Note: the PDK is modified. The flow below ran on IHP SG13G2 with a modified .lib file, in which the cells' delays, pin capacitances and power were randomly rescaled. The results are therefore not those of the original IHP SG13G2. The other PDK files (.lef, .gds, wire RC) are unchanged.

$ cat config.mk
export PLATFORM = ihp-sg13g2
export DESIGN_NAME = ripple_adder_16bit
export DESIGN_NICKNAME = d
export VERILOG_FILES = /design/src/rtl/adder_pkg.sv /design/src/rtl/ripple_adder_16bit_full_adder.sv /design/src/rtl/ripple_adder_16bit.sv
export SDC_FILE = /design/constraint.sdc
export NUM_CORES = 1
export LEC_CHECK = 0
export ABC_AREA = 0
export ABC_CLOCK_PERIOD_IN_PS = 1400
export BUFFER_PORTS_ARGS = -buffer_cell sg13g2_buf_4
export CAP_MARGIN = 20
export CORE_UTILIZATION = 48
export CTS_BUF_LIST = sg13g2_buf_16
export CTS_CLUSTER_SIZE = 6
export DETAILED_ROUTE_END_ITERATION = 10
export LIB_FILES = /design/modified/sg13g2_stdcell_typ_1p20V_25C.lib
export PLACE_DENSITY_LB_ADDON = 0.25
export SETUP_SLACK_MARGIN = 0.15
export SLEW_MARGIN = 40
export SYNTH_ARGS = -nofsm -noshare
export SYNTH_HDL_FRONTEND = slang
export SYNTH_SLANG_ARGS = --single-unit
$ cat constraint.sdc
create_clock -name clk -period 1.4 [get_ports clk]
set_clock_uncertainty 0.05 [all_clocks]
set_input_delay 0.14 -clock clk [delete_from_list [all_inputs] [get_ports clk]]
set_output_delay 0.14 -clock clk [all_outputs]
set_load 0.02 [all_outputs]
$ cat src/rtl/adder_pkg.sv
// ---------------------------------------------------------------------------
// adder_pkg
//   Shared constants for the adder family (ripple baseline and the faster
//   variants that are compared against it).
//   Contents:
//     ADDER_WIDTH  default operand/sum width
//     S_RST_VAL    value loaded into the registered sum on reset
//     CO_RST_VAL   value loaded into the registered carry out on reset
// ---------------------------------------------------------------------------
package adder_pkg;

  localparam int ADDER_WIDTH = 16;

  localparam logic [ADDER_WIDTH-1:0] S_RST_VAL  = '0;
  localparam logic                   CO_RST_VAL = 1'b0;

endpackage : adder_pkg

$ cat src/rtl/ripple_adder_16bit_full_adder.sv
// ---------------------------------------------------------------------------
// full_adder
//   One-bit full adder cell, purely combinational. Chained by the ripple
//   adder top level to form the carry chain.
//   Ports:
//     a, b  input   operand bits
//     cin   input   carry in
//     s     output  sum bit   = a ^ b ^ cin
//     cout  output  carry out = majority(a, b, cin)
// ---------------------------------------------------------------------------
module full_adder (
  input  logic a,
  input  logic b,
  input  logic cin,
  output logic s,
  output logic cout
);

  assign s    = a ^ b ^ cin;
  assign cout = (a & b) | (a & cin) | (b & cin);

endmodule : full_adder

$ cat src/rtl/ripple_adder_16bit.sv
// ---------------------------------------------------------------------------
// ripple_adder_16bit
//   Unsigned adder {Co,S} = X + Y + Ci built as a strict bit-to-bit ripple of
//   full_adder cells, followed by a single output register (1-cycle latency,
//   one new operation accepted every cycle, no handshake).
//   Ports:
//     clk  input          rising-edge clock
//     rst  input          synchronous active-high reset; clears S and Co and
//                         discards the operation sampled on that edge
//     X    input  WIDTH   addend A
//     Y    input  WIDTH   addend B
//     Ci   input          carry into bit 0
//     S    output WIDTH   registered sum
//     Co   output         registered carry out of the top bit
// ---------------------------------------------------------------------------
module ripple_adder_16bit
  import adder_pkg::*;
#(
  parameter int WIDTH = ADDER_WIDTH
) (
  input  logic             clk,
  input  logic             rst,
  input  logic [WIDTH-1:0] X,
  input  logic [WIDTH-1:0] Y,
  input  logic             Ci,
  output logic [WIDTH-1:0] S,
  output logic             Co
);

  // c[i] is the carry into bit i; c[WIDTH] is the carry out of the chain.
  // The critical path runs through every cell from c[0] to c[WIDTH].
  logic [WIDTH:0]   c;
  logic [WIDTH-1:0] s_d;
  logic             co_d;
  logic [WIDTH-1:0] S_q;
  logic             Co_q;

  assign c[0] = Ci;

  for (genvar i = 0; i < WIDTH; i++) begin : g_chain
    full_adder u_fa (
      .a    (X[i]),
      .b    (Y[i]),
      .cin  (c[i]),
      .s    (s_d[i]),
      .cout (c[i+1])
    );
  end

  assign co_d = c[WIDTH];

  // Output register stage
  always_ff @(posedge clk) begin
    if (rst) begin
      S_q  <= WIDTH'(S_RST_VAL);
      Co_q <= CO_RST_VAL;
    end else begin
      S_q  <= s_d;
      Co_q <= co_d;
    end
  end

  assign S  = S_q;
  assign Co = Co_q;

endmodule : ripple_adder_16bit

$ cat ihp-sg13g2_excerpts/config.mk
# Excerpt of ihp-sg13g2/config.mk
# A value set with ?= is a default, which the design's own settings replace.
export DONT_USE_CELLS += \
sg13g2_lgcp_1 \
sg13g2_sighold \
sg13g2_slgcp_1 \
sg13g2_dfrbp_2
export IO_PLACER_V ?= Metal2
export IO_PLACER_H ?= Metal3
export CORE_MARGIN ?= 17.5
export PLACE_DENSITY ?= 0.65
export MIN_ROUTING_LAYER    ?= Metal2
export MAX_ROUTING_LAYER    ?= Metal5
$ cat ihp-sg13g2_excerpts/tech.lef
# Excerpt of ihp-sg13g2/lef/sg13g2_tech.lef
LAYER Metal1
  TYPE ROUTING ;
  DIRECTION HORIZONTAL ;
  PITCH 0.42 ;
  WIDTH 0.16 ;
END Metal1
LAYER Metal2
  TYPE ROUTING ;
  DIRECTION VERTICAL ;
  PITCH 0.48 ;
  WIDTH 0.20 ;
END Metal2
LAYER Metal3
  TYPE ROUTING ;
  DIRECTION HORIZONTAL ;
  PITCH 0.42 ;
  WIDTH 0.20 ;
END Metal3
LAYER Metal4
  TYPE ROUTING ;
  DIRECTION VERTICAL ;
  PITCH 0.48 ;
  WIDTH 0.20 ;
END Metal4
LAYER Metal5
  TYPE ROUTING ;
  DIRECTION HORIZONTAL ;
  PITCH 0.42 ;
  WIDTH 0.20 ;
END Metal5
# Excerpt of ihp-sg13g2/lef/sg13g2_stdcell.lef
SITE CoreSite
  CLASS CORE ;
  SIZE 0.48 BY 3.78 ;
END CoreSite
$ cat ihp-sg13g2_excerpts/setRC.tcl
# Excerpt of ihp-sg13g2/setRC.tcl
# kohm/um and pF/um, for estimates until the routed wires are extracted.
set_layer_rc -layer Metal2 -resistance 2.53519E-03 -capacitance 1.69121E-04
set_layer_rc -layer Metal3 -resistance 1.54329E-03 -capacitance 1.82832E-04
set_layer_rc -layer Metal4 -resistance 6.31424E-04 -capacitance 1.66454E-04
set_layer_rc -layer Metal5 -resistance 6.84051E-04 -capacitance 8.57431E-05
set_wire_rc -signal -resistance 2.07259E-03 -capacitance 1.73072E-04
set_wire_rc -clock -resistance 2.48603E-03 -capacitance 1.44812E-04
$ cat ihp-sg13g2_excerpts/modified/cells.lib
/* modified .lib (not the original values) */
/* An excerpt, not the whole library; the values are the modified ones that the flow read. It holds,
   for a selection of cell families, the type with the most total area after synthesis of the first
   run. It also covers part of the worst setup path after synthesis of the first run. Delay tables
   are given for some arcs of that path, cut to the rows and columns near its slews and loads. Of an
   arc's conditions, only those that set its delay on the path are kept. The other tables are
   samples, cut to their first index points. Everything else is left out. */
/* /design/modified/sg13g2_stdcell_typ_1p20V_25C.lib (modified) */
library (sg13g2_stdcell_typ_1p20V_25C) {
  delay_model : table_lookup;
  capacitive_load_unit (1,pf);
  leakage_power_unit : "1pW";
  time_unit : "1ns";
  voltage_unit : "1V";
  input_threshold_pct_fall : 50;
  input_threshold_pct_rise : 50;
  nom_voltage : 1.2;
  output_threshold_pct_fall : 50;
  output_threshold_pct_rise : 50;
  slew_lower_threshold_pct_fall : 20;
  slew_lower_threshold_pct_rise : 20;
  slew_upper_threshold_pct_fall : 80;
  slew_upper_threshold_pct_rise : 80;
  power_lut_template (POWER_7x7ds1) {
    variable_1 : input_transition_time;
    variable_2 : total_output_net_capacitance;
  }
  lu_table_template (TIMING_DELAY_7x7ds1) {
    variable_1 : input_net_transition;
    variable_2 : total_output_net_capacitance;
  }
  power_lut_template (passive_POWER_7x1ds1) {
    variable_1 : input_transition_time;
  }
  cell (sg13g2_a21oi_1) {
    area : 9.072;
    cell_leakage_power : 212.927;
    pin (Y) {
      direction : "output";
      function : "!((A1*A2)+B1)";
      max_capacitance : 0.3;
      timing () {
        related_pin : "A1";
        timing_sense : negative_unate;
        timing_type : combinational;
        cell_fall (TIMING_DELAY_7x7ds1) {
          index_1 ("0.0186, 0.0966, 0.174");
          index_2 ("0.001, 0.0234, 0.039");
          values ( \
            "0.0252718, 0.0859373, 0.126914", \
            "0.0439249, 0.112824, 0.15417", \
            "0.0555944, 0.136471, 0.180118" \
          );
        }
      }
    }
    pin (A1) {
      direction : "input";
      capacitance : 0.00250155;
    }
    pin (A2) {
      direction : "input";
      capacitance : 0.00253108;
    }
    pin (B1) {
      direction : "input";
      capacitance : 0.00238898;
    }
  }
  cell (sg13g2_and2_1) {
    area : 9.072;
    cell_leakage_power : 275.22;
    pin (X) {
      direction : "output";
      function : "(A*B)";
      max_capacitance : 0.3;
      timing () {
        related_pin : "A";
        timing_sense : positive_unate;
        timing_type : combinational;
        cell_rise (TIMING_DELAY_7x7ds1) {
          index_1 ("0.0186, 0.0966");
          index_2 ("0.001, 0.0234");
          values ( \
            "0.0510491, 0.104013", \
            "0.0758351, 0.129549" \
          );
        }
      }
    }
    pin (A) {
      direction : "input";
      capacitance : 0.0021866;
    }
    pin (B) {
      direction : "input";
      capacitance : 0.00218106;
    }
  }
  cell (sg13g2_buf_1) {
    area : 7.2576;
    cell_leakage_power : 209.602;
    pin (X) {
      direction : "output";
      function : "A";
      max_capacitance : 0.3;
      timing () {
        related_pin : "A";
        timing_sense : positive_unate;
        timing_type : combinational;
        cell_rise (TIMING_DELAY_7x7ds1) {
          index_1 ("0.0186, 0.0966, 0.174");
          index_2 ("0.001, 0.0234, 0.039");
          values ( \
            "0.0447308, 0.103784, 0.143002", \
            "0.0746769, 0.134305, 0.173588", \
            "0.0934092, 0.153701, 0.192909" \
          );
        }
      }
    }
    pin (A) {
      direction : "input";
      capacitance : 0.00219549;
    }
  }
  cell (sg13g2_dfrbpq_1) {
    area : 48.9888;
    cell_leakage_power : 893.403;
    pin (Q) {
      direction : "output";
      function : "IQ";
      max_capacitance : 0.3;
      timing () {
        related_pin : "CLK";
        timing_sense : non_unate;
        timing_type : rising_edge;
        cell_rise (TIMING_DELAY_7x7ds1) {
          index_1 ("0.0186, 0.0966");
          index_2 ("0.001, 0.0234");
          values ( \
            "0.107855, 0.152874", \
            "0.133779, 0.179194" \
          );
        }
      }
    }
    pin (CLK) {
      direction : "input";
      capacitance : 0.00227114;
      internal_power () {
        rise_power (passive_POWER_7x1ds1) {
          index_1 ("0.0186, 0.0966");
          values ( \
            "0.0111573, 0.0107671" \
          );
        }
      }
    }
    pin (D) {
      direction : "input";
      capacitance : 0.00116409;
    }
    pin (RESET_B) {
      direction : "input";
      capacitance : 0.00417106;
    }
    ff (IQ,IQN) {
      clear : "RESET_B'";
      clocked_on : "CLK";
      next_state : "D";
    }
  }
  cell (sg13g2_inv_1) {
    area : 5.4432;
    cell_leakage_power : 98.285;
    pin (Y) {
      direction : "output";
      function : "!(A)";
      max_capacitance : 0.3;
      timing () {
        related_pin : "A";
        timing_sense : negative_unate;
        timing_type : combinational;
        cell_rise (TIMING_DELAY_7x7ds1) {
          index_1 ("0.0186, 0.0966, 0.174");
          index_2 ("0.001, 0.0234");
          values ( \
            "0.0238551, 0.0984804", \
            "0.0462067, 0.14776", \
            "0.0573728, 0.186795" \
          );
        }
      }
    }
    pin (A) {
      direction : "input";
      capacitance : 0.00197854;
    }
  }
  cell (sg13g2_nand2_1) {
    area : 7.2576;
    cell_leakage_power : 103.994;
    pin (Y) {
      direction : "output";
      function : "!(A*B)";
      max_capacitance : 0.3;
    }
    pin (A) {
      direction : "input";
      capacitance : 0.00190471;
    }
    pin (B) {
      direction : "input";
      capacitance : 0.00196556;
    }
  }
  cell (sg13g2_nand4_1) {
    area : 10.8864;
    pin (Y) {
      direction : "output";
      function : "!(A*B*C*D)";
      max_capacitance : 0.3;
      timing () {
        related_pin : "B";
        timing_sense : negative_unate;
        timing_type : combinational;
        cell_fall (TIMING_DELAY_7x7ds1) {
          index_1 ("0.0186, 0.0966");
          index_2 ("0.001, 0.0234");
          values ( \
            "0.0790578, 0.27661", \
            "0.107786, 0.31216" \
          );
        }
      }
    }
    pin (A) {
      direction : "input";
      capacitance : 0.00189488;
    }
    pin (B) {
      direction : "input";
      capacitance : 0.00198682;
    }
    pin (C) {
      direction : "input";
      capacitance : 0.00199919;
    }
    pin (D) {
      direction : "input";
      capacitance : 0.00197956;
    }
  }
  cell (sg13g2_nor2_1) {
    area : 7.2576;
    cell_leakage_power : 97.0205;
    pin (Y) {
      direction : "output";
      function : "!(A+B)";
      max_capacitance : 0.3;
      timing () {
        related_pin : "B";
        timing_sense : negative_unate;
        timing_type : combinational;
        cell_fall (TIMING_DELAY_7x7ds1) {
          index_1 ("0.0186, 0.0966");
          index_2 ("0.001, 0.0234, 0.039");
          values ( \
            "0.013602, 0.0457192, 0.0670908", \
            "0.0267818, 0.0742642, 0.0974584" \
          );
        }
      }
      internal_power () {
        related_pin : "B";
        rise_power (POWER_7x7ds1) {
          index_1 ("0.0186, 0.0966");
          index_2 ("0.001, 0.0234, 0.039");
          values ( \
            "0.00257644, 0.00305833, 0.00306122", \
            "0.00248022, 0.00276618, 0.00280715" \
          );
        }
      }
    }
    pin (A) {
      direction : "input";
      capacitance : 0.00209807;
    }
    pin (B) {
      direction : "input";
      capacitance : 0.00201415;
    }
  }
  cell (sg13g2_o21ai_1) {
    area : 9.072;
    cell_leakage_power : 129.173;
    pin (Y) {
      direction : "output";
      function : "!((A1+A2)*B1)";
      max_capacitance : 0.3;
      timing () {
        related_pin : "A1";
        timing_sense : negative_unate;
        timing_type : combinational;
        cell_rise (TIMING_DELAY_7x7ds1) {
          index_1 ("0.0186, 0.0966");
          index_2 ("0.001, 0.0234");
          values ( \
            "0.0568153, 0.190083", \
            "0.0810461, 0.217627" \
          );
        }
      }
    }
    pin (A1) {
      direction : "input";
      capacitance : 0.0028321;
    }
    pin (A2) {
      direction : "input";
      capacitance : 0.0028061;
    }
    pin (B1) {
      direction : "input";
      capacitance : 0.00269609;
    }
  }
  cell (sg13g2_or2_1) {
    area : 9.072;
    cell_leakage_power : 130.98;
    pin (X) {
      direction : "output";
      function : "(A+B)";
      max_capacitance : 0.3;
    }
    pin (A) {
      direction : "input";
      capacitance : 0.00219719;
    }
    pin (B) {
      direction : "input";
      capacitance : 0.00204444;
    }
  }
  cell (sg13g2_or3_1) {
    area : 12.7008;
    pin (X) {
      direction : "output";
      function : "(A+B+C)";
      max_capacitance : 0.3;
      timing () {
        related_pin : "B";
        timing_sense : positive_unate;
        timing_type : combinational;
        cell_rise (TIMING_DELAY_7x7ds1) {
          index_1 ("0.0186, 0.0966");
          index_2 ("0.001, 0.0234");
          values ( \
            "0.0439775, 0.0913436", \
            "0.0715999, 0.119409" \
          );
        }
      }
    }
    pin (A) {
      direction : "input";
      capacitance : 0.00230886;
    }
    pin (B) {
      direction : "input";
      capacitance : 0.00224959;
    }
    pin (C) {
      direction : "input";
      capacitance : 0.00213874;
    }
  }
  cell (sg13g2_tiehi) {
    area : 7.2576;
    cell_leakage_power : 87.6798;
    pin (L_HI) {
      direction : "output";
      function : "1";
    }
  }
  cell (sg13g2_xnor2_1) {
    area : 14.5152;
    cell_leakage_power : 222.034;
    pin (Y) {
      direction : "output";
      function : "!(A^B)";
      max_capacitance : 0.3;
      timing () {
        related_pin : "A";
        timing_sense : positive_unate;
        timing_type : combinational;
        when : "B";
        cell_rise (TIMING_DELAY_7x7ds1) {
          index_1 ("0.0186, 0.0966");
          index_2 ("0.001, 0.0234");
          values ( \
            "0.0517766, 0.100041", \
            "0.0737761, 0.12274" \
          );
        }
      }
      internal_power () {
        related_pin : "B";
        rise_power (POWER_7x7ds1) {
          index_1 ("0.0186, 0.0966");
          index_2 ("0.001, 0.0234");
          values ( \
            "0.00723874, 0.00720866", \
            "0.0069319, 0.00707536" \
          );
        }
      }
    }
    pin (A) {
      direction : "input";
      capacitance : 0.00494718;
    }
    pin (B) {
      direction : "input";
      capacitance : 0.00447771;
    }
  }
}
# results with the modified .lib
; After elaboration in Yosys (flattened, before gate mapping)
; Cells that the tools add are included.
[totals]
inputBits = 35
word_cells = 114
out_inout_bits = 17
register_bits = 17
[classes]
bitwise_logic = 112
[ops]
columns = operator, n
row1 = 1-bit bitwise AND, 48
row2 = 1-bit bitwise OR, 32
row3 = 1-bit bitwise XOR, 32

; Depth between registers and ports, before layout
; Gate-level depths: netlist of the first run.
[depth]
ltp_word = 48
mapped_depth = 10
depth_no_buf = 10

; Modules after synthesis
; From an unflattened synthesis of the first run, not the netlist that was laid out.
[unflattened]
hier_cells = 116
hier_area_um2 = 1917.8
[by_module_without_submodules]
columns = module, seq_area_each_um2, instances, area_per_inst_um2, cells_each
row1 = ripple_adder_16bit, 832.8, 1, 1075.9, 36
row2 = full_adder, 0.0, 16, 52.6, 5

; Least setup slack after synthesis of the first run
; OpenSTA, ideal clock, no wires.
[synth_path]
path_kind = input to register
startpoint = in Y[0]
endpoint = reg S_q[15], in the netlist S[15]
slack_ns = 0.325
cell_stages = 10
setup_ns = 0.081
arrival_time_ns = 0.944
t_required_ns = 1.269
path_buffers = 0
cell_sequence = a21oi_2 > or3_1 > nand4_1 > nand4_1 > a21oi_1 > a221oi_1 > nand4_1 > nand2_1 > xnor2_1 > nor2_1
[synth_via]
elab_chain_len = 46
elab_cells_between_ends = 61
cone_classes = bitwise (61)
[synth_lines]
columns = item, line
row1 = "start, declared", ripple_adder_16bit.sv:24  ; input logic [WIDTH-1:0] Y,
row2 = 1-bit bitwise AND, ripple_adder_16bit_full_adder.sv:20  ; assign cout = (a & b) | (a & cin) | (b & cin);
row3 = 1-bit bitwise OR, ripple_adder_16bit_full_adder.sv:20
row4 = 1-bit bitwise OR (*), ripple_adder_16bit_full_adder.sv:20
row5 = 1-bit bitwise AND, ripple_adder_16bit_full_adder.sv:20
row6 = 1-bit bitwise OR, ripple_adder_16bit_full_adder.sv:20
row7 = 1-bit bitwise OR (*), ripple_adder_16bit_full_adder.sv:20
row8 = 1-bit bitwise AND, ripple_adder_16bit_full_adder.sv:20
row9 = 1-bit bitwise OR, ripple_adder_16bit_full_adder.sv:20
row10 = (+30 left out), --
row11 = 1-bit bitwise OR (*), ripple_adder_16bit_full_adder.sv:20
row12 = 1-bit bitwise AND, ripple_adder_16bit_full_adder.sv:20
row13 = 1-bit bitwise OR, ripple_adder_16bit_full_adder.sv:20
row14 = 1-bit bitwise OR (*), ripple_adder_16bit_full_adder.sv:20
row15 = 1-bit bitwise AND, ripple_adder_16bit_full_adder.sv:20
row16 = 1-bit bitwise OR, ripple_adder_16bit_full_adder.sv:20
row17 = 1-bit bitwise OR (*), ripple_adder_16bit_full_adder.sv:20
row18 = 1-bit bitwise XOR (*), ripple_adder_16bit_full_adder.sv:19  ; assign s = a ^ b ^ cin;
row19 = "end signal, assigned", ripple_adder_16bit.sv:55  ; S_q <= WIDTH'(S_RST_VAL);
row20 = "end, declared", ripple_adder_16bit.sv:35  ; logic [WIDTH-1:0] S_q;
; Every way passes the cells marked *; elsewhere a longest branch is shown, timed or not.
; A chain may end at the register's enable or synchronous reset.

; Worst setup path in the final report of the first run
[layout_path]
startpoint = in Ci
endpoint = reg S_q[14], in the netlist S[14]
[layout_via]
elab_chain_len = 43
elab_cells_between_ends = 57
cone_classes = bitwise (57)
[layout_lines]
columns = item, line
row1 = "start, declared", ripple_adder_16bit.sv:25  ; input logic Ci,
row2 = 1-bit bitwise AND, ripple_adder_16bit_full_adder.sv:20
row3 = 1-bit bitwise OR, ripple_adder_16bit_full_adder.sv:20
row4 = 1-bit bitwise OR (*), ripple_adder_16bit_full_adder.sv:20
row5 = 1-bit bitwise AND, ripple_adder_16bit_full_adder.sv:20
row6 = 1-bit bitwise OR, ripple_adder_16bit_full_adder.sv:20
row7 = 1-bit bitwise OR (*), ripple_adder_16bit_full_adder.sv:20
row8 = 1-bit bitwise AND, ripple_adder_16bit_full_adder.sv:20
row9 = 1-bit bitwise OR, ripple_adder_16bit_full_adder.sv:20
row10 = (+27 left out), --
row11 = 1-bit bitwise OR (*), ripple_adder_16bit_full_adder.sv:20
row12 = 1-bit bitwise AND, ripple_adder_16bit_full_adder.sv:20
row13 = 1-bit bitwise OR, ripple_adder_16bit_full_adder.sv:20
row14 = 1-bit bitwise OR (*), ripple_adder_16bit_full_adder.sv:20
row15 = 1-bit bitwise AND, ripple_adder_16bit_full_adder.sv:20
row16 = 1-bit bitwise OR, ripple_adder_16bit_full_adder.sv:20
row17 = 1-bit bitwise OR (*), ripple_adder_16bit_full_adder.sv:20
row18 = 1-bit bitwise XOR (*), ripple_adder_16bit_full_adder.sv:19
; Marked as above.

; The excerpt's cells in the synthesized netlist of the first run
[synth_cell_usage]
columns = lib_cell, n, total_area_um2
row1 = dfrbpq_1, 17, 832.8
row2 = nor2_1, 33, 239.5
row3 = xnor2_1, 16, 232.2
row4 = o21ai_1, 13, 117.9
row5 = a21oi_1, 12, 108.9
row6 = nand2_1, 14, 101.6
row7 = inv_1, 11, 59.9
row8 = nand4_1, 3, 32.7
row9 = and2_1, 3, 27.2
row10 = or2_1, 2, 18.1
row11 = or3_1, 1, 12.7
row12 = buf_1, 1, 7.3
row13 = tiehi, 1, 7.3
row14 = types not in the excerpt (12), 41, 484.4
row15 = all cells, 168, 2282.4

; Worst setup path after synthesis of the first run, arc by arc
; OpenSTA, ideal clock, no wires.
[synth_launch]
path_kind = input to register
port_arrival_ns = 0.1400
[synth_arcs]
columns = lib_cell, pins, edge_in_out, in_slew_ns, load_pF, cell_delay_ns
row1 = a21oi_2, A2->Y, fall->rise, 0.0000, 0.0044, 0.0347
row2 = or3_1, B->X, rise->rise, 0.0272, 0.0043, 0.0540
row3 = nand4_1, B->Y, rise->fall, 0.0213, 0.0082, 0.1436
row4 = nand4_1, A->Y, fall->rise, 0.1416, 0.0121, 0.1184
row5 = a21oi_1, A1->Y, rise->fall, 0.0954, 0.0050, 0.0558
row6 = a221oi_1, B2->Y, fall->rise, 0.0393, 0.0046, 0.0943
row7 = nand4_1, B->Y, rise->fall, 0.0818, 0.0063, 0.1505
row8 = nand2_1, A->Y, fall->rise, 0.1237, 0.0050, 0.0711
row9 = xnor2_1, A->Y, rise->rise, 0.0561, 0.0021, 0.0647
row10 = nor2_1, B->Y, rise->fall, 0.0371, 0.0012, 0.0170
[synth_path_end]
arrival_time_ns = 0.9440
t_required_ns = 1.2694
slack_ns = 0.3254

# results with the modified .lib
==> metrics.log, run 1 <==
INFO  metric timing.hold.worst.start = rst
INFO  metric timing.hold.worst_endpoint = S[10]$_SDFF_PP0_
INFO  metric slowest_delay = 120 ps
INFO  metric top_family_by_delay_on_critical_path = buffers and inverters
INFO  metric synth_simple_gate_area_share = 27.4%
INFO  metric worstPathCellList = buf_16, nor2_1, or3_1, nand4_1, buf_2, nand4_1, buf_2, buf_1, a21oi_2, a221oi_1, buf_1, a21oi_2, o21ai_1, nand3_1, a21oi_2
INFO  metric synthMostInstantiatedCell = sg13g2_nor2_1
INFO  metric clk_root_buffer_cell = sg13g2_buf_16
INFO  metric cts.clk_slew.worst_paths = 20 ps
INFO  metric port_buffers = 51
INFO  metric first_iter_violations = 87
INFO  metric drt_wl_total = 5.34 mm
INFO  metric worstHoldPathType = primary input to register
INFO  metric max_slew_margin = 92.9%
INFO  metric drt-vias-per-instance = 5.23
INFO  metric y_dimension_of_the_die = 104 um
INFO  metric number_of_placement_rows = 17
INFO  metric htree_num_levels = 2
INFO  metric grt_antenna_before_repair = 0
INFO  metric layout-area-overhead-vs-synth = 53.4%
INFO  metric yosys_warnings = 1
INFO  metric multiInputGateArea = 0.00139 mm2
INFO  metric flop_and_latch_count_out_of_synthesis = 17
INFO  metric cts_max_path_buffers = 2
INFO  metric fill_cells = 182
INFO  metric ios = 52
INFO  metric worst_path_max_delay_cell = sg13g2_a221oi_1
INFO  metric worst_setup_path_start_kind = primary input
INFO  metric worst_slew_pin_slew = 179 ps
INFO  metric synth.cells.most_frequent = sg13g2_nor2_1 (33), sg13g2_dfrbpq_1 (17), sg13g2_xnor2_1 (16)
INFO  metric synth_largest_type_area_fraction = 36.5%
INFO  metric drt_pre_antenna_iters = 4
INFO  metric syn-mean-instance-area = 13.6 um2
INFO  metric drive_gt1_share = 25.8%
INFO  metric floorplan.tapcells = 0
INFO  metric postLayoutCoreUtil = 79.4%
INFO  metric post_synth_xor_area_fraction = 17.2%
INFO  metric final-hold-violation-count = 0
INFO  metric compound_gate_fraction_of_synth_area = 15.7%
INFO  metric chipWidth = 104 um
INFO  metric grt_setup_unrepaired = yes
INFO  metric final-setup-viol-count = 0
INFO  metric synth_ff_type = sg13g2_dfrbpq_1
INFO  metric synth_top_cell_by_area = sg13g2_dfrbpq_1
INFO  metric grt.overflow.total = 0
INFO  metric crit_type = primary input to register
INFO  metric place.detailed.hpwl = 4.13 mm
INFO  metric worst_ep_required_time = 1380 ps
INFO  metric synth_area_leaders = sg13g2_dfrbpq_1 (36%), sg13g2_nor2_1 (10%), sg13g2_xnor2_1 (10%)
INFO  metric fin_setup_tns = 0 ps
INFO  metric hold_path_cell_cnt = 2
INFO  metric status = finished clean
INFO  metric cp_max_fo = 5
INFO  metric finalCriticalPeriod = 1290 ps
INFO  metric ant_nets = 0
INFO  metric ratio_of_final_minimum_period_to_clock_period = 92.0%
INFO  metric route.detailed.drc = 0
INFO  metric cell_count_post_placement = 236
INFO  metric max_cap_viol_count = 0
INFO  metric area_of_all_sequential_standard_cells = 833 um2
INFO  metric numClockSinks = 17
INFO  metric initial_core_util = 51.7%
INFO  metric finalWeightedCongestion = 0.490
INFO  metric fmax = 776 MHz
INFO  metric average_wire_per_standard_cell = 21.2 um
INFO  metric post_synthesis_cell_area = 0.00228 mm2
INFO  metric critPathArrivalTime = 1270 ps
INFO  metric power-per-cell-area = 561 mW/mm2
INFO  metric synthCells = 168
INFO  metric path_buf_inv = 5
INFO  metric startpoint = Ci
INFO  metric global_route_wire_length_before_repair = 7.89 mm
INFO  metric core-area = 0.00441 mm2
INFO  metric peakVddDrop = 1.79 mV
INFO  metric synth_comb_area_leader = simple AND/OR/NAND/NOR gates
INFO  metric cts_made_buffers = 5
INFO  metric dr_total_vias = 1319
INFO  metric yosysUniqueCellTypes = 25
INFO  metric grt_max_degree = 8
INFO  metric insertedDiodeCount = 0
INFO  metric finish.cell_count_without_fillers = 252
INFO  metric yosys-mux-area-fraction = 0%
INFO  metric total_die_area = 0.0108 mm2
INFO  metric path_common_cell = sg13g2_a21oi_2
INFO  metric drv_fanout = 0
INFO  metric groute.usage.overall = 6.47%
INFO  metric cts_tree = done
INFO  metric timing.critical_path.to_type = register
INFO  metric seq_area_frac_synth = 36.5%
INFO  metric final_max_slew_viol_count = 0
INFO  metric fin_nets = 286
INFO  metric cellLeakagePower = 146 nW
INFO  metric first_global_vias = 1312
-- cells by family after synthesis --
logic type / count (synthesis)
other: 1
xor gates and xnor gates: 27
DFF: 17
AOI/OAI and AO/OA: 35
buffers and inverters: 12
and+or+nand+nor: 76
-- placed cells by master, fill, tap and decap left out, types with 4 or more instances in the layout --
cell type	count
sg13g2_buf_16	6
sg13g2_nand2_1	14
sg13g2_buf_1	8
sg13g2_tiehi	17
sg13g2_o21ai_1	13
sg13g2_nor4_1	4
sg13g2_xor2_1	11
sg13g2_dfrbpq_1	17
sg13g2_nor3_1	4
sg13g2_inv_1	14
sg13g2_a21oi_1	10
sg13g2_a21o_1	4
sg13g2_xnor2_1	16
sg13g2_buf_4	49
sg13g2_nand3_1	4
sg13g2_a21oi_2	4
sg13g2_nor2_1	33
-- registers in the layout (all words and copies together), names as in the netlist --
signal / count
S: 16
Co: 1
-- report_power, final --
group	switching (mW)	internal (mW)	total (mW)
Clock	0.160	0.637	0.797
Combinational	0.180	0.232	0.412
Sequential	0.0118	0.743	0.754
-- per-stage QoR --
stage / cell area (um2) / power [mW] / hold slack, ps / worst slack (ps)
after floorplan: 2400 / 0.946 / 123 / 325
after global routing: 3500 / 2.03 / 89.6 / 44.9
after detailed placement: 3150 / 1.14 / 208 / 74.5
after global placement: 3150 / 1.13 / 206 / 122
after CTS: 3390 / 1.95 / 85.6 / 179
final: 3500 / 1.96 / 87.2 / 112
-- how the worst max path moves through the flow --
stage	cells after the start	end
detailed placement	11	S[15]$_SDFF_PP0_
global route	15	S[14]$_SDFF_PP0_
finish	15	S[14]$_SDFF_PP0_
global placement	11	S[15]$_SDFF_PP0_
floorplan	10	S[15]$_SDFF_PP0_
CTS	11	S[15]$_SDFF_PP0_
-- metal layers --
layer	routed length [um]	vias to the layer above	GRT usage [%]	part of all wire [%]
Metal5	0	-	0	0
Metal3	1900	27	8.45	35
Metal4	75	0	0	1.4
Metal2	3370	568	18.8	63
Metal1	-	724	-	-
-- final cells by class --
class                      count  share of cell area (%)
clock buffer                   5                    6.48
clock inverter                 3                   0.466
multi-input combinational    138                    39.6
sequential                    17                    23.8
timing repair buffer          61                    24.5
tie                           17                    3.52
inverter                      11                    1.71
-- repair_timing --
action,4_1_cts,5_1_grt
hold buffers,0,0
setup endpoints to repair,0,5
setup buffers,0,8
gates resized for setup,0,5
Note: power is estimated with default switching activity, not from simulation.
==> inputs of run 2 (changes only) <==
BUFFER_PORTS_ARGS = -buffer_cell sg13g2_buf_2   (was -buffer_cell sg13g2_buf_4)
# results with the modified .lib
==> metrics.log, run 2 (synthesis gave the netlist of run 1 again) <==
INFO  metric ratio_of_final_minimum_period_to_clock_period = 92.5% (+0.45 points)
INFO  metric global_route_wire_length_before_repair = 7.37 mm (-6.6%)
INFO  metric peakVddDrop = 4.23 mV (+140%)
INFO  metric worst_slew_pin_slew = 193 ps (+13.6 ps)
INFO  metric insertedDiodeCount = 0 (unchanged)
INFO  metric y_dimension_of_the_die = 104 um (unchanged)
INFO  metric drt-vias-per-instance = 5.17 (-1.3%)
INFO  metric max_cap_viol_count = 0 (unchanged)
INFO  metric drive_gt1_share = 24.3% (-1.4 points)
INFO  metric cp_max_fo = 3 (-2)
INFO  metric chipWidth = 104 um (unchanged)
INFO  metric ant_nets = 0 (unchanged)
INFO  metric dr_wl_metal4 = 162 um (+120%)
INFO  metric cell_count_post_placement = 236 (unchanged)
INFO  metric place.detailed.hpwl = 3.84 mm (-6.9%)
INFO  metric first_global_vias = 1208 (-7.9%)
INFO  metric dr_total_vias = 1380 (+4.6%)
INFO  metric average_wire_per_standard_cell = 20.0 um (-5.6%)
INFO  metric power-per-cell-area = 568 mW/mm2 (+1.4%)
INFO  metric port_buffers = 51 (unchanged)
INFO  metric worst_ep_required_time = 1380 ps (about the same)
INFO  metric crit_type = primary input to register
INFO  metric initial_core_util = 51.7% (unchanged)
INFO  metric final-setup-viol-count = 0 (unchanged)
INFO  metric worstHoldPathType = primary input to register
INFO  metric critPathArrivalTime = 1280 ps (about the same)
INFO  metric postCtsHoldBufs = 0 (unchanged)
INFO  metric grt_antenna_before_repair = 0 (unchanged)
INFO  metric finish.instance_area = 0.00338 mm2 (-3.6%)
INFO  metric drv_fanout = 0 (unchanged)
INFO  metric grt.overflow.total = 0 (unchanged)
INFO  metric total_die_area = 0.0108 mm2 (unchanged)
INFO  metric grt_max_degree = 9 (+1)
INFO  metric drt_pre_antenna_iters = 4 (unchanged)
INFO  metric timing.critical_path.to_type = register
INFO  metric layout-area-overhead-vs-synth = 47.9%
INFO  metric grt_setup_unrepaired = yes
INFO  metric finalWeightedCongestion = 0.492 (+0.41%)
INFO  metric first_iter_violations = 56 (-36%)
INFO  metric fin_setup_tns = 0 ps (unchanged)
INFO  metric drt_wl_total = 5.34 mm (about the same)
INFO  metric final_max_slew_viol_count = 0 (unchanged)
INFO  metric cts.clk_slew.worst_paths = 20 ps (about the same)
INFO  metric route.metal3.wl = 1.84 mm (-3.0%)
INFO  metric worst_setup_path_start_kind = primary input
INFO  metric status = finished clean
INFO  metric fmax = 772 MHz (-0.48%)
INFO  metric mostFrequentLayoutCell = sg13g2_buf_2
INFO  metric detailed_place.area = 0.00287 mm2 (-8.8%)
INFO  metric cts_max_path_buffers = 2 (unchanged)
INFO  metric place_worst_setup_slack = 59.5 ps (-15.0 ps)
INFO  metric largest_register_ffs = 16 (unchanged)
INFO  metric postLayoutCoreUtil = 76.6% (-2.8 points)
INFO  metric finalCriticalPeriod = 1290 ps (+6.25 ps)
INFO  metric htree_num_levels = 2 (unchanged)
INFO  metric groute.usage.overall = 6.13% (-0.34 points)
INFO  metric ios = 52 (unchanged)
INFO  metric cts_made_buffers = 5 (unchanged)
INFO  metric metal2_length = 3.34 mm (-0.92%)
INFO  metric total_power = 1.92 mW (-2.3%)
INFO  metric cellLeakagePower = 139 nW (-4.7%)
INFO  metric worst_hold_slack = 80.6 ps (-6.52 ps)
INFO  metric clk_root_buffer_cell = sg13g2_buf_16
INFO  metric final-hold-violation-count = 0 (unchanged)
INFO  metric most_frequent_cells_in_the_layout = sg13g2_buf_2 (47), sg13g2_nor2_1 (32), sg13g2_buf_1 (25)
INFO  metric route.detailed.drc = 0 (unchanged)
INFO  metric floorplan.tapcells = 0 (unchanged)
INFO  metric finish.cell_count_without_fillers = 267 (+6.0%)
INFO  metric cts_tree = done
INFO  metric fin_nets = 301 (+5.2%)
INFO  metric post-route-worst-setup-slack = 105 ps (-6.25 ps)
INFO  metric core-area = 0.00441 mm2 (unchanged)
INFO  metric number_of_placement_rows = 17 (unchanged)
INFO  metric numClockSinks = 17 (unchanged)
INFO  metric max_slew_margin = 92.3% (-0.54 points)
## run 2: cell types whose count changed in the layout (fill, tap and decap cells not counted), sizes merged
cell,change
buf,+15
## run 2: per-layer routing
layer   up-vias  global-route usage, %  share of wire (%)
Metal1      755                      -                  -
Metal2      586                   18.3                 63
Metal3       39                   7.64                 34
Metal4        0                      0                3.0
Metal5        -                      0                  0
## run 2: what timing repair did
action,CTS,global route
setup endpoints to repair,1,4
setup buffers,1,22
gates cloned,0,0
resized for setup,0,9
pin swaps,0,15
## run 2: layout make-up
type / instances / area (um2)
Tie cell: 17 / 123
Timing Repair Buffer: 76 / 724
Multi-Input combinational cell: 138 / 1390
Clock buffer: 5 / 227
Clock inverter: 3 / 16.3
Sequential cell: 17 / 833
Inverter: 11 / 59.9
Fill cell: 215 / 1030
## run 2: power breakdown
| part | internal [mW] | total [mW] | switching (mW) |
|---|---|---|---|
| registers | 0.743 | 0.754 | 0.0112 |
| clock network | 0.637 | 0.787 | 0.150 |
| logic | 0.195 | 0.378 | 0.184 |
## run 2: worst paths after layout
check             cells past startpoint  start               end  slack, ps
setup / recovery                     19     Ci   S[3]$_SDFF_PP0_        110
hold / removal                        2    rst  S[10]$_SDFF_PP0_         80
## run 2: critical path: stages
cell and delay, ps:
sg13g2_buf_16 50, sg13g2_a21oi_2 50, sg13g2_or3_1 60, sg13g2_buf_1 60, sg13g2_buf_1 60, sg13g2_buf_1 60, sg13g2_buf_1 70, sg13g2_buf_1 70
sg13g2_buf_1 50, sg13g2_buf_1 60, sg13g2_buf_1 60, sg13g2_buf_1 60, sg13g2_buf_1 60, sg13g2_and2_1 90, sg13g2_inv_1 40, sg13g2_o21ai_1 70
sg13g2_o21ai_1 60, sg13g2_xnor2_1 70, sg13g2_nor2_1 40
==> inputs of run 3 (changes only) <==
SYNTH_HIERARCHICAL = 1   (was not set)
# results with the modified .lib
==> metrics.log, run 3 <==
INFO  metric path_common_cell = sg13g2_buf_1
INFO  metric first_global_vias = 1242 (+2.8%)
INFO  metric syn-mean-instance-area = 16.5 um2 (+22%)
INFO  metric groute.usage.overall = 8.02% (+1.9 points)
INFO  metric most_frequent_cells_in_the_layout = sg13g2_buf_2 (64), sg13g2_buf_1 (59), sg13g2_xnor2_1 (32)
INFO  metric synthCells = 116 (-31%)
INFO  metric y_dimension_of_the_die = 98.2 um (-5.5%)
INFO  metric drt-vias-per-instance = 5.09 (-1.4%)
INFO  metric insertedDiodeCount = 0 (unchanged)
INFO  metric dr_total_vias = 1350 (-2.2%)
INFO  metric initial_core_util = 50.4% (-1.3 points)
INFO  metric status = finished, violations left
INFO  metric fin_nets = 299 (-0.66%)
INFO  metric cts.clk_slew.worst_paths = 20 ps (about the same)
INFO  metric first_iter_violations = 87 (+55%)
INFO  metric setup.worst_path.end = S[7]$_SDFF_PP0_
INFO  metric grt_max_degree = 9 (unchanged)
INFO  metric critPathArrivalTime = 1790 ps (+510 ps)
INFO  metric dr_wl_metal4 = 601 um (+270%)
INFO  metric place.detailed.hpwl = 3.35 mm (-13%)
INFO  metric cellLeakagePower = 98.5 nW (-29%)
INFO  metric yosysUniqueCellTypes = 8 (-68%)
INFO  metric post_synthesis_cell_area = 0.00192 mm2 (-16%)
INFO  metric metal2_length = 3.68 mm (+10%)
INFO  metric ant_nets = 0 (unchanged)
INFO  metric startpoint = Ci
INFO  metric route.detailed.drc = 0 (unchanged)
INFO  metric synth_area_leaders = sg13g2_dfrbpq_1 (43%), sg13g2_xnor2_1 (24%), sg13g2_nor2_1 (12%)
INFO  metric final-setup-viol-count = 10 (+10)
INFO  metric grt_setup_unrepaired = yes
INFO  metric cts_max_path_buffers = 2 (unchanged)
INFO  metric timing.critical_path.to_type = register
INFO  metric floorplan.tapcells = 0 (unchanged)
INFO  metric largest_register_ffs = 16 (unchanged)
INFO  metric drv_fanout = 0 (unchanged)
INFO  metric slowest_delay = 80 ps (about the same)
INFO  metric grt.overflow.total = 0 (unchanged)
INFO  metric worst_setup_path_start_kind = primary input
INFO  metric cp_max_fo = 3 (unchanged)
INFO  metric drt_pre_antenna_iters = 4 (unchanged)
INFO  metric cts_made_buffers = 5 (unchanged)
INFO  metric fill_cells = 98 (-54%)
INFO  metric max_slew_margin = 93.4% (+1.1 points)
INFO  metric fmax = 555 MHz (-28%)
INFO  metric failing_checks = negative setup slack
INFO  metric mostFrequentLayoutCell = sg13g2_buf_2
INFO  metric average_wire_per_standard_cell = 23.5 um (+18%)
INFO  metric layout-area-overhead-vs-synth = 83.1%
INFO  metric power-per-cell-area = 584 mW/mm2 (+2.7%)
INFO  metric final-hold-violation-count = 0 (unchanged)
INFO  metric grt_antenna_before_repair = 0 (unchanged)
INFO  metric drt_wl_total = 6.23 mm (+17%)
INFO  metric synth_ff_type = sg13g2_dfrbpq_1
INFO  metric postLayoutCoreUtil = 92.3% (+16 points)
INFO  metric flop_and_latch_count_out_of_synthesis = 17 (unchanged)
INFO  metric yosys_warnings = 19 (+18)
INFO  metric worst_path_max_delay_cell = sg13g2_buf_2
INFO  metric htree_num_levels = 2 (unchanged)
INFO  metric fin_setup_tns = -2740 ps (-2740 ps)
INFO  metric ios = 52 (unchanged)
INFO  metric worst_slew_pin_slew = 165 ps (-27.6 ps)
INFO  metric place_worst_setup_slack = -311 ps (-370 ps)
INFO  metric crit_type = primary input to register
INFO  metric route.metal3.wl = 1.95 mm (+5.9%)
INFO  metric clk_root_buffer_cell = sg13g2_buf_16
INFO  metric finalWeightedCongestion = 0.489 (-0.63%)
INFO  metric synth.cells.most_frequent = sg13g2_nor2_1 (32), sg13g2_xnor2_1 (32), sg13g2_dfrbpq_1 (17)
INFO  metric seq_area_frac_synth = 43.4% (+6.9 points)
INFO  metric ratio_of_final_minimum_period_to_clock_period = 129% (+36 points)
INFO  metric worst_ep_required_time = 1380 ps (about the same)
INFO  metric chipWidth = 98.2 um (-5.5%)
INFO  metric worstHoldPathType = primary input to register
INFO  metric synth_top_cell_by_area = sg13g2_dfrbpq_1
INFO  metric global_route_wire_length_before_repair = 8.11 mm (+10%)
INFO  metric port_buffers = 51 (unchanged)
INFO  metric total_die_area = 0.00965 mm2 (-11%)
INFO  metric number_of_placement_rows = 16 (-1)
INFO  metric numClockSinks = 17 (unchanged)
INFO  metric drive_gt1_share = 44.2% (+20 points)
INFO  metric core-area = 0.00380 mm2 (-14%)
INFO  metric final_max_slew_viol_count = 0 (unchanged)
INFO  metric post-route-worst-setup-slack = -402 ps (-508 ps)
INFO  metric peakVddDrop = 50.8 mV (+1100%)
INFO  metric cts_tree = done
INFO  metric max_cap_viol_count = 0 (unchanged)
INFO  metric synth_largest_type_area_fraction = 43.4% (+6.9 points)
INFO  metric finalCriticalPeriod = 1800 ps (+508 ps)
## run 3: routing by layer
metal | vias to the layer above | track usage [%] | part of all wire [%]
Metal1 | 662 | - | -
Metal4 | 0 | 1.56 | 9.6
Metal5 | - | 0 | 0
Metal3 | 86 | 8.63 | 31
Metal2 | 602 | 24.2 | 59
## run 3: logic make-up after synthesis
kind of cell	after synthesis	share of synthesized area, %
AND/OR/NAND/NOR	49	22.0
other	1	0.378
AO/OA/AOI/OAI	16	7.57
XOR/XNOR	32	24.2
flip-flops	17	43.4
buffers and inverters	1	2.37
## run 3: what timing repair did
| item | CTS | global route |
|---|---|---|
| hold buffers | 0 | 0 |
| endpoints found under the setup margin | 7 | 11 |
| pin swaps | 11 | 19 |
| gates resized for setup | 3 | 23 |
| setup buffers | 47 | 8 |
## run 3: power by group
part | total (mW) | switching (mW) | internal [mW]
clock network | 0.790 | 0.153 | 0.637
registers | 0.749 | 0.00852 | 0.740
logic | 0.512 | 0.209 | 0.302
## run 3: how the worst min path moves through the flow
stage | cells after the start | end | start | slack (ps)
after floorplan | 1 | Co$_SDFF_PP0_ | rst | 120
after global placement | 2 | S[1]$_SDFF_PP0_ | rst | 190
after detailed placement | 2 | S[1]$_SDFF_PP0_ | rst | 190
after CTS | 2 | S[1]$_SDFF_PP0_ | rst | 70
after global routing | 2 | S[1]$_SDFF_PP0_ | rst | 80
final | 2 | S[1]$_SDFF_PP0_ | rst | 80
## run 3: critical path: cells and delay by family
family | cells | cell delay, ps
buf+inv | 13 | 850
simple gates | 10 | 500
compound gates | 5 | 190
xor+xnor | 2 | 130
## run 3: layout make-up
cell class | count | area, um2 | area share (%)
Multi-Input combinational cell | 97 | 1190 | 33.9
Sequential cell | 17 | 833 | 23.7
Timing Repair Buffer | 126 | 1120 | 32.0
Tie cell | 17 | 123 | 3.51
Clock inverter | 3 | 16.3 | 0.465
Clock buffer | 5 | 227 | 6.46
## run 3: per-stage QoR
stage | cell area (um2) | hold WS (ps) | total power [mW] | cells
2_1_floorplan | 2170 | 124 | 0.985 | 132
3_3_place_gp | 2730 | 186 | 1.11 | 202
3_5_place_dp | 2730 | 188 | 1.12 | 202
4_1_cts | 3370 | 67.6 | 1.98 | 257
5_1_grt | 3510 | 82.4 | 2.12 | 265
6_report | 3510 | 82.2 | 2.05 | 265
